--- config.mk ---
export PLATFORM = ihp-sg13g2
export DESIGN_NAME = ex_stage_pipe
export DESIGN_NICKNAME = d
export VERILOG_FILES = /design/src/rtl/cpu_pkg.sv /design/src/rtl/seq_multiplier.sv /design/src/rtl/ex_stage_pipe.sv
export SDC_FILE = /design/constraint.sdc
export NUM_CORES = 2
export LEC_CHECK = 0
export CAP_MARGIN = 20
export CORE_AREA = 20 20 582 585
export CTS_CLUSTER_DIAMETER = 50
export DETAILED_ROUTE_END_ITERATION = 10
export DIE_AREA = 0 0 602 605
export DONT_BUFFER_PORTS = 1
export GPL_TIMING_DRIVEN = 0
export RECOVER_POWER = 25
export SLEW_MARGIN = 5
export SYNTH_ARGS = -nofsm -noshare
export SYNTH_HDL_FRONTEND = slang
export SYNTH_SLANG_ARGS = --single-unit
--- constraint.sdc ---
create_clock -name clk -period 4.8 [get_ports clk]
set_input_delay 0 -clock clk [delete_from_list [all_inputs] [get_ports clk]]
set_output_delay 0 -clock clk [all_outputs]
set_load 0.1 [all_outputs]
--- src/rtl/cpu_pkg.sv ---
// cpu_pkg: shared encodings for the LEGv8 execute stage
package cpu_pkg;
    typedef enum logic [2:0] {
        ALU_PASS_B     = 3'b000,
        ALU_PASS_B_ALT = 3'b001,
        ALU_ADD        = 3'b010,
        ALU_SUB        = 3'b011,
        ALU_AND        = 3'b100,
        ALU_OR         = 3'b101,
        ALU_XOR        = 3'b110,
        ALU_MUL        = 3'b111
    } alu_op_t;
    typedef enum logic [1:0] {BR_NONE, BR_UNCOND, BR_CBZ, BR_LT} br_mode_t;
    typedef enum logic [1:0] {FWD_RF, FWD_MEM, FWD_WB, FWD_RF_ALT} fwd_sel_t;
    typedef enum logic {EX_IDLE, EX_MUL} ex_state_t;
    localparam int FLAG_N = 3;
    localparam int FLAG_Z = 2;
    localparam int FLAG_V = 1;
    localparam int FLAG_C = 0;
endpackage

--- src/rtl/seq_multiplier.sv ---
// seq_multiplier: iterative shift-add multiplier, one multiplier bit per cycle.
// done is high during the last iteration; product then holds the final low WIDTH bits.
module seq_multiplier #(
    parameter int WIDTH = 64
) (
    input  logic             clk,
    input  logic             reset,
    input  logic             start,
    input  logic             abort,
    input  logic [WIDTH-1:0] a,
    input  logic [WIDTH-1:0] b,
    output logic             done,
    output logic [WIDTH-1:0] product
);
    localparam int CW = $clog2(WIDTH);
    logic [WIDTH-1:0] acc, mcand, mplier;
    logic [CW-1:0] cnt;
    logic busy;
    assign product = acc + (mplier[0] ? mcand : '0);
    assign done = busy && cnt == CW'(WIDTH - 1);
    always_ff @(posedge clk) begin
        if (reset) begin
            busy <= 1'b0;
            cnt <= '0;
            acc <= '0;
            mcand <= '0;
            mplier <= '0;
        end else if (abort) begin
            busy <= 1'b0;
            cnt <= '0;
        end else if (start) begin
            busy <= 1'b1;
            cnt <= '0;
            acc <= '0;
            mcand <= a;
            mplier <= b;
        end else if (busy) begin
            acc <= product;
            mcand <= mcand << 1;
            mplier <= mplier >> 1;
            cnt <= cnt + CW'(1);
            busy <= !done;
        end
    end
endmodule

--- src/rtl/ex_stage_pipe.sv ---
// ex_stage_pipe: pipelined LEGv8 execute stage with forwarding, registered EX/MEM
// output under valid/ready, persistent NZVC flags and an optional iterative multiplier.
module ex_stage_pipe
    import cpu_pkg::*;
#(
    parameter int WIDTH    = 64,
    parameter int BR_SHIFT = 2,
    parameter bit MUL_EN   = 1
) (
    input  logic             clk,
    input  logic             reset,
    input  logic             in_valid,
    output logic             in_ready,
    input  logic [WIDTH-1:0] read_data1,
    input  logic [WIDTH-1:0] read_data2,
    input  logic [WIDTH-1:0] pc,
    input  logic [WIDTH-1:0] imm,
    input  logic [WIDTH-1:0] br_offset,
    input  logic [2:0]       alu_op,
    input  logic             alu_src,
    input  logic             set_flags,
    input  logic [1:0]       br_mode,
    input  logic [1:0]       fwd_a_sel,
    input  logic [1:0]       fwd_b_sel,
    input  logic [WIDTH-1:0] mem_fwd,
    input  logic [WIDTH-1:0] wb_fwd,
    input  logic             flush,
    output logic             out_valid,
    input  logic             out_ready,
    output logic [WIDTH-1:0] alu_result,
    output logic [WIDTH-1:0] store_data,
    output logic [WIDTH-1:0] br_target,
    output logic             branch_taken,
    output logic [3:0]       flags
);
    ex_state_t state, state_next;
    logic [WIDTH-1:0] op_a, op_b_fwd, op_b, alu_res, prod, target;
    logic [WIDTH-1:0] held_store, held_target;
    logic [WIDTH:0] add_full, sub_full;
    logic [3:0] res_flags;
    logic cout, ovf, is_mul, accept, load_alu, load_mul, mul_done, taken, held_taken;

    assign op_a = fwd_a_sel == FWD_MEM ? mem_fwd : fwd_a_sel == FWD_WB ? wb_fwd : read_data1;
    assign op_b_fwd = fwd_b_sel == FWD_MEM ? mem_fwd : fwd_b_sel == FWD_WB ? wb_fwd : read_data2;
    assign op_b = alu_src ? imm : op_b_fwd;
    assign target = pc + (br_offset << BR_SHIFT);
    assign is_mul = MUL_EN && alu_op == ALU_MUL;
    // B.LT reads the flags register as it stood before this instruction.
    assign taken = br_mode == BR_UNCOND ? 1'b1 :
                   br_mode == BR_CBZ    ? op_b_fwd == '0 :
                   br_mode == BR_LT     ? flags[FLAG_N] ^ flags[FLAG_V] : 1'b0;

    assign in_ready = !reset && state == EX_IDLE && (!out_valid || out_ready) && !flush;
    assign accept = in_valid && in_ready;
    assign load_alu = accept && !is_mul;
    assign load_mul = state == EX_MUL && mul_done && !flush;

    assign add_full = {1'b0, op_a} + {1'b0, op_b};
    assign sub_full = {1'b0, op_a} - {1'b0, op_b};

    always_comb begin
        alu_res = op_b;
        cout = 1'b0;
        ovf = 1'b0;
        case (alu_op_t'(alu_op))
            ALU_ADD: begin
                alu_res = add_full[WIDTH-1:0];
                cout = add_full[WIDTH];
                ovf = op_a[WIDTH-1] == op_b[WIDTH-1] && alu_res[WIDTH-1] != op_a[WIDTH-1];
            end
            ALU_SUB: begin
                alu_res = sub_full[WIDTH-1:0];
                cout = !sub_full[WIDTH];
                ovf = op_a[WIDTH-1] != op_b[WIDTH-1] && alu_res[WIDTH-1] != op_a[WIDTH-1];
            end
            ALU_AND: alu_res = op_a & op_b;
            ALU_OR:  alu_res = op_a | op_b;
            ALU_XOR: alu_res = op_a ^ op_b;
            default: alu_res = op_b;
        endcase
    end

    always_comb begin
        res_flags = '0;
        res_flags[FLAG_N] = alu_res[WIDTH-1];
        res_flags[FLAG_Z] = alu_res == '0;
        res_flags[FLAG_V] = ovf;
        res_flags[FLAG_C] = cout;
    end

    always_comb begin
        state_next = state;
        if (flush)
            state_next = EX_IDLE;
        else if (state == EX_IDLE && accept && is_mul)
            state_next = EX_MUL;
        else if (state == EX_MUL && mul_done)
            state_next = EX_IDLE;
    end

    always_ff @(posedge clk) begin
        if (reset)
            state <= EX_IDLE;
        else
            state <= state_next;
    end

    always_ff @(posedge clk) begin
        if (reset) begin
            out_valid <= 1'b0;
            alu_result <= '0;
            store_data <= '0;
            br_target <= '0;
            branch_taken <= 1'b0;
            flags <= '0;
            held_store <= '0;
            held_target <= '0;
            held_taken <= 1'b0;
        end else begin
            if (flush) begin
                out_valid <= 1'b0;
            end else if (load_alu) begin
                out_valid <= 1'b1;
                alu_result <= alu_res;
                store_data <= op_b_fwd;
                br_target <= target;
                branch_taken <= taken;
            end else if (load_mul) begin
                out_valid <= 1'b1;
                alu_result <= prod;
                store_data <= held_store;
                br_target <= held_target;
                branch_taken <= held_taken;
            end else if (out_ready) begin
                out_valid <= 1'b0;
            end
            if (load_alu && set_flags)
                flags <= res_flags;
            // Side results of a multiply are captured at accept and released on completion.
            if (accept && is_mul) begin
                held_store <= op_b_fwd;
                held_target <= target;
                held_taken <= taken;
            end
        end
    end

    seq_multiplier #(.WIDTH(WIDTH)) u_mul (
        .clk(clk),
        .reset(reset),
        .start(accept && is_mul),
        .abort(flush),
        .a(op_a),
        .b(op_b),
        .done(mul_done),
        .product(prod)
    );
endmodule
### Yosys cells after proc, flatten, opt, wreduce, memory -nomap -nowiden

Cells that the tools add are included.

| word-level totals | value |
|---|---|
| bits in registers | 527 |
| output and inout bits | 199 |

| cells by class | value |
|---|---|
| add/subtract/negate cells | 5 |
| equality and inequality tests | 18 |
| multiplexer cells | 33 |
| bitwise operators | 6 |
| reductions and logical operators | 31 |

Operators by type and width:

| operator | number |
|---|---|
| 64-bit 2-to-1 mux | 18 |
| 64-bit case mux with 5 select lines | 1 |
| 64-bit adder | 2 |
| 64-bit zero test | 2 |
| 64-bit by 64-bit adder with 65-bit output | 1 |
| 64-bit by 64-bit subtractor with 65-bit output | 1 |
| 64-bit bitwise AND | 1 |
| 64-bit bitwise OR | 1 |
| 64-bit bitwise XOR | 1 |
| 1-bit logical AND | 14 |
| 3-bit equality test (second input constant) | 4 |
| 1-bit 2-to-1 mux | 12 |
| 2-bit equality test (second input constant) | 4 |
| 6-bit by 1-bit adder with 6-bit output (second input constant) | 1 |
| 2-bit by 1-bit equality test with 1-bit output (second input constant) | 3 |
| 3-bit by 2-bit equality test with 1-bit output (second input constant) | 2 |
| 6-bit equality test (second input constant) | 1 |
| 1-bit zero test | 6 |
| 2-bit nonzero test | 3 |
| 1-bit case mux with 2 select lines | 2 |
| 2-bit AND reduction | 2 |
| 1-bit inequality test | 3 |
| 3-bit nonzero test | 1 |
| 3-bit OR reduction | 1 |
| 5 further kinds | 6 |

### Logic depth before layout (Yosys ltp)

| depth | value |
|---|---|
| depth after elaboration | 8 |
| mapped depth | 35 |
| mapped depth without buffers | 24 |

### Hierarchy

From an unflattened synthesis, not the netlist that was laid out.

| unflattened totals | value |
|---|---|
| cell total of the unflattened synthesis | 8,113 |
| area, all modules | 98,089.3 µm² |

Modules (own cells, without submodules):

| module | instances | cells each | area each (µm²) |
|---|---|---|---|
| ex_stage_pipe | 1 | 5,808 | 68,023.5 |
| seq_multiplier | 1 | 2,305 | 30,065.8 |

### Worst setup path after synthesis

OpenSTA, ideal clock, no wires.

| path | value |
|---|---|
| path type | reg2reg |
| start | register out_valid |
| end | register flags[2] |
| library setup time | 0.120 ns |
| arrival time | 4.288 ns |
| setup slack | 0.391 ns |
| stages on the path, launching flop included | 23 |
| clock period less this slack | 4.409 ns |
| cells stage by stage | dfrbpq_1 -> nor2b_1 -> nor4_1 -> nand2_1 -> a21oi_1 -> buf_1 -> nand2_1 -> buf_1 -> nor2_1 -> nand4_1 -> nor4_1 -> nand4_1 -> nor4_1 -> nand3_1 -> nor4_1 -> nand4_1 -> or4_1 -> or4_1 -> nor4_2 -> nand4_1 -> nor3_1 -> nand3_1 -> nand2_1 |

| between the ends | value |
|---|---|
| word-level cells in the longest chain between the ends | 7 |

RTL lines:

| element | RTL line | RTL |
|---|---|---|
| start: declaration | ex_stage_pipe.sv:28 | `output logic out_valid,` |
| start signal: assignment | ex_stage_pipe.sv:110 | `out_valid <= 1'b0;` |
| start signal: assignment | ex_stage_pipe.sv:121 | `out_valid <= 1'b0;` |
| start signal: assignment | ex_stage_pipe.sv:123 | `out_valid <= 1'b1;` |
| 1-bit zero test | ex_stage_pipe.sv:53 | `assign in_ready = !reset && state == EX_IDLE && (!out_valid \|\| out_ready) && !flush;` |
| 1-bit logical OR | ex_stage_pipe.sv:53 |  |
| 1-bit logical AND (2 in series) | ex_stage_pipe.sv:53 |  |
| via in_ready | ex_stage_pipe.sv:13 | `output logic in_ready,` |
| 1-bit logical AND | ex_stage_pipe.sv:54 | `assign accept = in_valid && in_ready;` |
| 1-bit logical AND | ex_stage_pipe.sv:55 | `assign load_alu = accept && !is_mul;` |
| 1-bit logical AND | ex_stage_pipe.sv:137 | `if (load_alu && set_flags)` |
| end signal: assignment | ex_stage_pipe.sv:138 | `flags <= res_flags;` |
| end: declaration | ex_stage_pipe.sv:34 | `output logic [3:0] flags` |

The timed path passes the listed nets, and every way through them passes these cells.
A chain may end at the register's enable or synchronous reset.

### Worst setup path in the final report

| path | value |
|---|---|
| start | input alu_op[1] |
| end | register flags[2] |

| between the ends | value |
|---|---|
| word-level cells in the longest chain between the ends | 4 |
| elaborated cells between the ends (all ways) | 11 |

RTL lines:

| element | RTL line | RTL |
|---|---|---|
| start: declaration | ex_stage_pipe.sv:19 | `input logic [2:0] alu_op,` |
| branches (longest 4 deep; another with 64-bit case mux with 5 select lines) | - |  |

Parallel ways; which one is timed is not known.

==> out/qor.csv <==
stage,metric,value,unit
layout,area_growth,21.81,%
yosys,yosys_warnings,1,
routing,dr_wl_metal4,42660,um
routing,wire_per_inst,42.09,um
setup_path,worstSetupPathType,input pin to flip-flop,
yosys,avgSynthCellArea,12.29,um2
routing,post_drt_via_cell_ratio,6.923,
status,status,"complete, but fails checks",
routing,routed_wirelength,391100,um
layout,post-route-util,0.3654,
setup_path,critPathBufInv,14,
sta,clock.fmax,199.4,MHz
min_path,hp-class,input pin to flip-flop,
yosys,synth_flop_cell,dfrbpq_1,
yosys,yosysUniqueCellTypes,43,
floorplan,die_area,364200,um2
global_routing,grt_usage,0.1321,
setup_path,r2r-start,out_valid$_SDFFE_PP0P_,
sta,post-route-period-util,1.045,
pwr,powerDensity,134.9,nW/um2
min_path,worstHoldStart,read_data2[59],
global_routing,antenna_found_initial,4,
yosys,synth_top_area_cell,dfrbpq_1,
global_routing,grt_pass1_wl,526600,um
setup_path,ff2ff_setup_slack,-0.02,ns
layout,regArea,25820,um2
routing,drt_iter0_drc,6852,
placed_design,gp_congestion,0.6018,
sta,worst_slack,-0.2153,ns
setup_path,crit_required,5.04,ns
routing,ant_nets,0,
setup_path,slowest_delay,0.34,ns
sta,hold_viol,0,
layout,multiInputGateArea,58610,um2
placed_design,hpwl,329400,um
pwr,leakagePower,13.07,uW
floorplan,core,314200,um2
clocking,root_buffer,buf_16,
clocking,worstSkewPairLatency,0.38,ns
yosys,yosysSeqAreaShare,0.2740,
floorplan,taps,0,
layout,fill_cells,20510,
setup_path,critical-path-top-delay-family,buffers and inverters,
yosys,ys_ff_latch,527,
clocking,cts_tree,done,
clocking,cts.path.max_buffers,3,
yosys,yosys.area_share.simple,0.2737,
yosys,synth_area,94240,um2
layout,drive_gt1_frac,0.08655,
routing,wl_metal3,184900,um
routing,drc,0,
floorplan,initial_utilization,0.2999,
global_routing,grt_pass1_vias,58100,
clocking,h-tree-depth,4,
floorplan,die_x,602,um
sta,setup_viol,4,
min_path,holdPathEnd,held_store[59]$_SDFFE_PP0P_,
setup_path,arrival,5.26,ns
floorplan,io_pins,663,
status,violations,"max-fanout violations, negative setup slack",
sta,setup_tns,-0.2914,ns
setup_path,setup.worst_path.end_class,flip-flop,
layout,layout_commonest_cell,buf_1,
layout,fin_nets,9689,
clocking,cts_buffers,110,
setup_path,slowest_stage,buf_1,
floorplan,die_h,605,um
setup_path,critPathMostFrequentCell,buf_1,
sta,fin_worst_skew,0.02082,ns
setup_path,start_kind,input pin,
setup_path,r2r_cells,23,
layout,layout_common_cells,"1,230 x buf_1, 1,084 x nand2_1, 815 x nor2_1",
min_path,holdPathStages,5,
setup_path,r2r-end,flags[2]$_SDFFE_PP0P_,
setup_path,worstPathMaxFanout,8,
global_routing,gr-total-overflow,0,
yosys,synth_comb_area_leader,simple AND/OR/NAND/NOR gates,
sta,final_max_slew_viol_count,0,
routing,wl_metal2,155300,um
sta,finalCriticalPeriod,5.015,ns
flow_run,max_cap_violations,0,
clocking,clk_pin_slew,0.03,ns
yosys,synth_top_area_share,0.2740,
sta,rsz0062_at_grt,yes,
routing,vias,64320,
pwr,peakVddDrop,5488,uV
yosys,synthMuxAreaShare,0.05759,
global_routing,grt_max_degree,17,
yosys,synth_area_leaders,"dfrbpq_1 27%, nand2_1 8.4%, o21ai_1 7.4%",
clocking,cts_num_sinks,527,
sta,relSlewSlack,0.4426,
routing,first_pass_iters,5,
sta,worst_pin_slew,1.398,ns
yosys,netlist_instances,7666,
yosys,synth-compound-area-share,0.2245,
sta,drv_fanout,1,
floorplan,num_rows,148,
yosys,synth_xor_xnor_area_share,0.05977,
placed_design,io_buffers,0,
-- sequential cells by signal (all words and copies together), names as in the netlist --
signal and flops:
u_mul.cnt 6, u_mul.busy 1, br_target 64, u_mul.acc 64, store_data 64, alu_result 64, out_valid 1, u_mul.mplier 64
branch_taken 1, held_store 64, held_taken 1, u_mul.mcand 64, state 1, held_target 64, flags 4
-- kinds of logic after synthesis --
| logic type | count (synthesis) |
|---|---|
| simple gates | 3141 |
| buf+inv | 1180 |
| xor+xnor | 388 |
| other cells | 1 |
| mux | 298 |
| compound gates | 2131 |
| flops | 527 |
-- cell type report --
class,instances,share of cell area
sequential,527,0.2250
antenna,2,0.00009484
buffer,978,0.08440
timing repair buffer,931,0.08350
clock inverter,39,0.002671
multi-input combinational,5958,0.5105
clock buffer,137,0.05129
inverter,192,0.009231
tie,527,0.03332
-- Yosys cell counts (5+ instances only) --
| cell type | n |
|---|---|
| a21o_1 | 160 |
| a21oi_1 | 756 |
| a21oi_2 | 15 |
| a221oi_1 | 105 |
| a22oi_1 | 325 |
| and2_1 | 142 |
| and3_1 | 36 |
| and4_1 | 13 |
| buf_1 | 706 |
| buf_16 | 11 |
| buf_2 | 132 |
| buf_4 | 83 |
| buf_8 | 56 |
| dfrbpq_1 | 527 |
| inv_1 | 187 |
| inv_2 | 5 |
| mux2_1 | 297 |
| nand2_1 | 1094 |
| nand2_2 | 5 |
| nand2b_1 | 188 |
| nand3_1 | 308 |
| nand3b_1 | 14 |
| nand4_1 | 50 |
| nor2_1 | 826 |
| nor2_2 | 6 |
| nor2b_1 | 126 |
| nor3_1 | 148 |
| nor3_2 | 6 |
| nor4_1 | 62 |
| nor4_2 | 6 |
| o21ai_1 | 769 |
| or2_1 | 67 |
| or3_1 | 21 |
| or4_1 | 14 |
| xnor2_1 | 271 |
| xor2_1 | 117 |
-- metal layers --
metal,GRT usage,share of wire
Metal2,0.2784,0.40
Metal3,0.2299,0.47
Metal4,0.01777,0.11
Metal5,0.006536,0.021
-- how the worst max path moves through the flow --
stage,startpoint,to,cells past startpoint
finish,alu_op[1],flags[2]$_SDFFE_PP0P_,25
floorplan,out_valid$_SDFFE_PP0P_,flags[2]$_SDFFE_PP0P_,22
global route,out_valid$_SDFFE_PP0P_,flags[2]$_SDFFE_PP0P_,23
CTS,fwd_a_sel[0],flags[2]$_SDFFE_PP0P_,36
global placement,out_valid$_SDFFE_PP0P_,flags[2]$_SDFFE_PP0P_,22
detailed placement,u_mul.mplier[0]$_SDFFE_PP0P_,alu_result[31]$_SDFFE_PP0P_,34
-- timing repair --
action / CTS / global route
endpoints found under the setup margin: 332 / 220
hold endpoints to repair: 168 / 1
setup buffers: 112 / 104
resized for setup: 213 / 197
hold buffers: 203 / 1
pin swaps: 43 / 88
-- through the flow --
stage | cell area (um2) | setup WS (ns) | cells | total power [uW] | hold WS, ns
finish | 114800 | -0.2153 | 9291 | 15490 | 0.04572
global placement | 98060 | -1.973 | 8192 | 9140 | 0.1120
CTS | 113000 | -0.007724 | 9200 | 15260 | 0.0003854
global route | 114800 | -0.1331 | 9290 | 15860 | 0.005461
detailed placement | 101800 | -2.549 | 8711 | 9324 | 0.1182
floorplan | 98060 | 0.3913 | 8192 | 8318 | 0.1058
-- power by group --
| group | internal (uW) | switching (uW) | total (uW) |
|---|---|---|---|
| Sequential | 6070 | 310 | 6380 |
| Clock | 3960 | 1790 | 5760 |
| Combinational | 1280 | 2060 | 3340 |
-- worst min-delay path: cells and delay by family --
kind / cells / cell delay (ns)
simple gates: 2 / 0.12
compound gates: 3 / 0.25
Note: power is estimated with default switching activity, not from simulation.
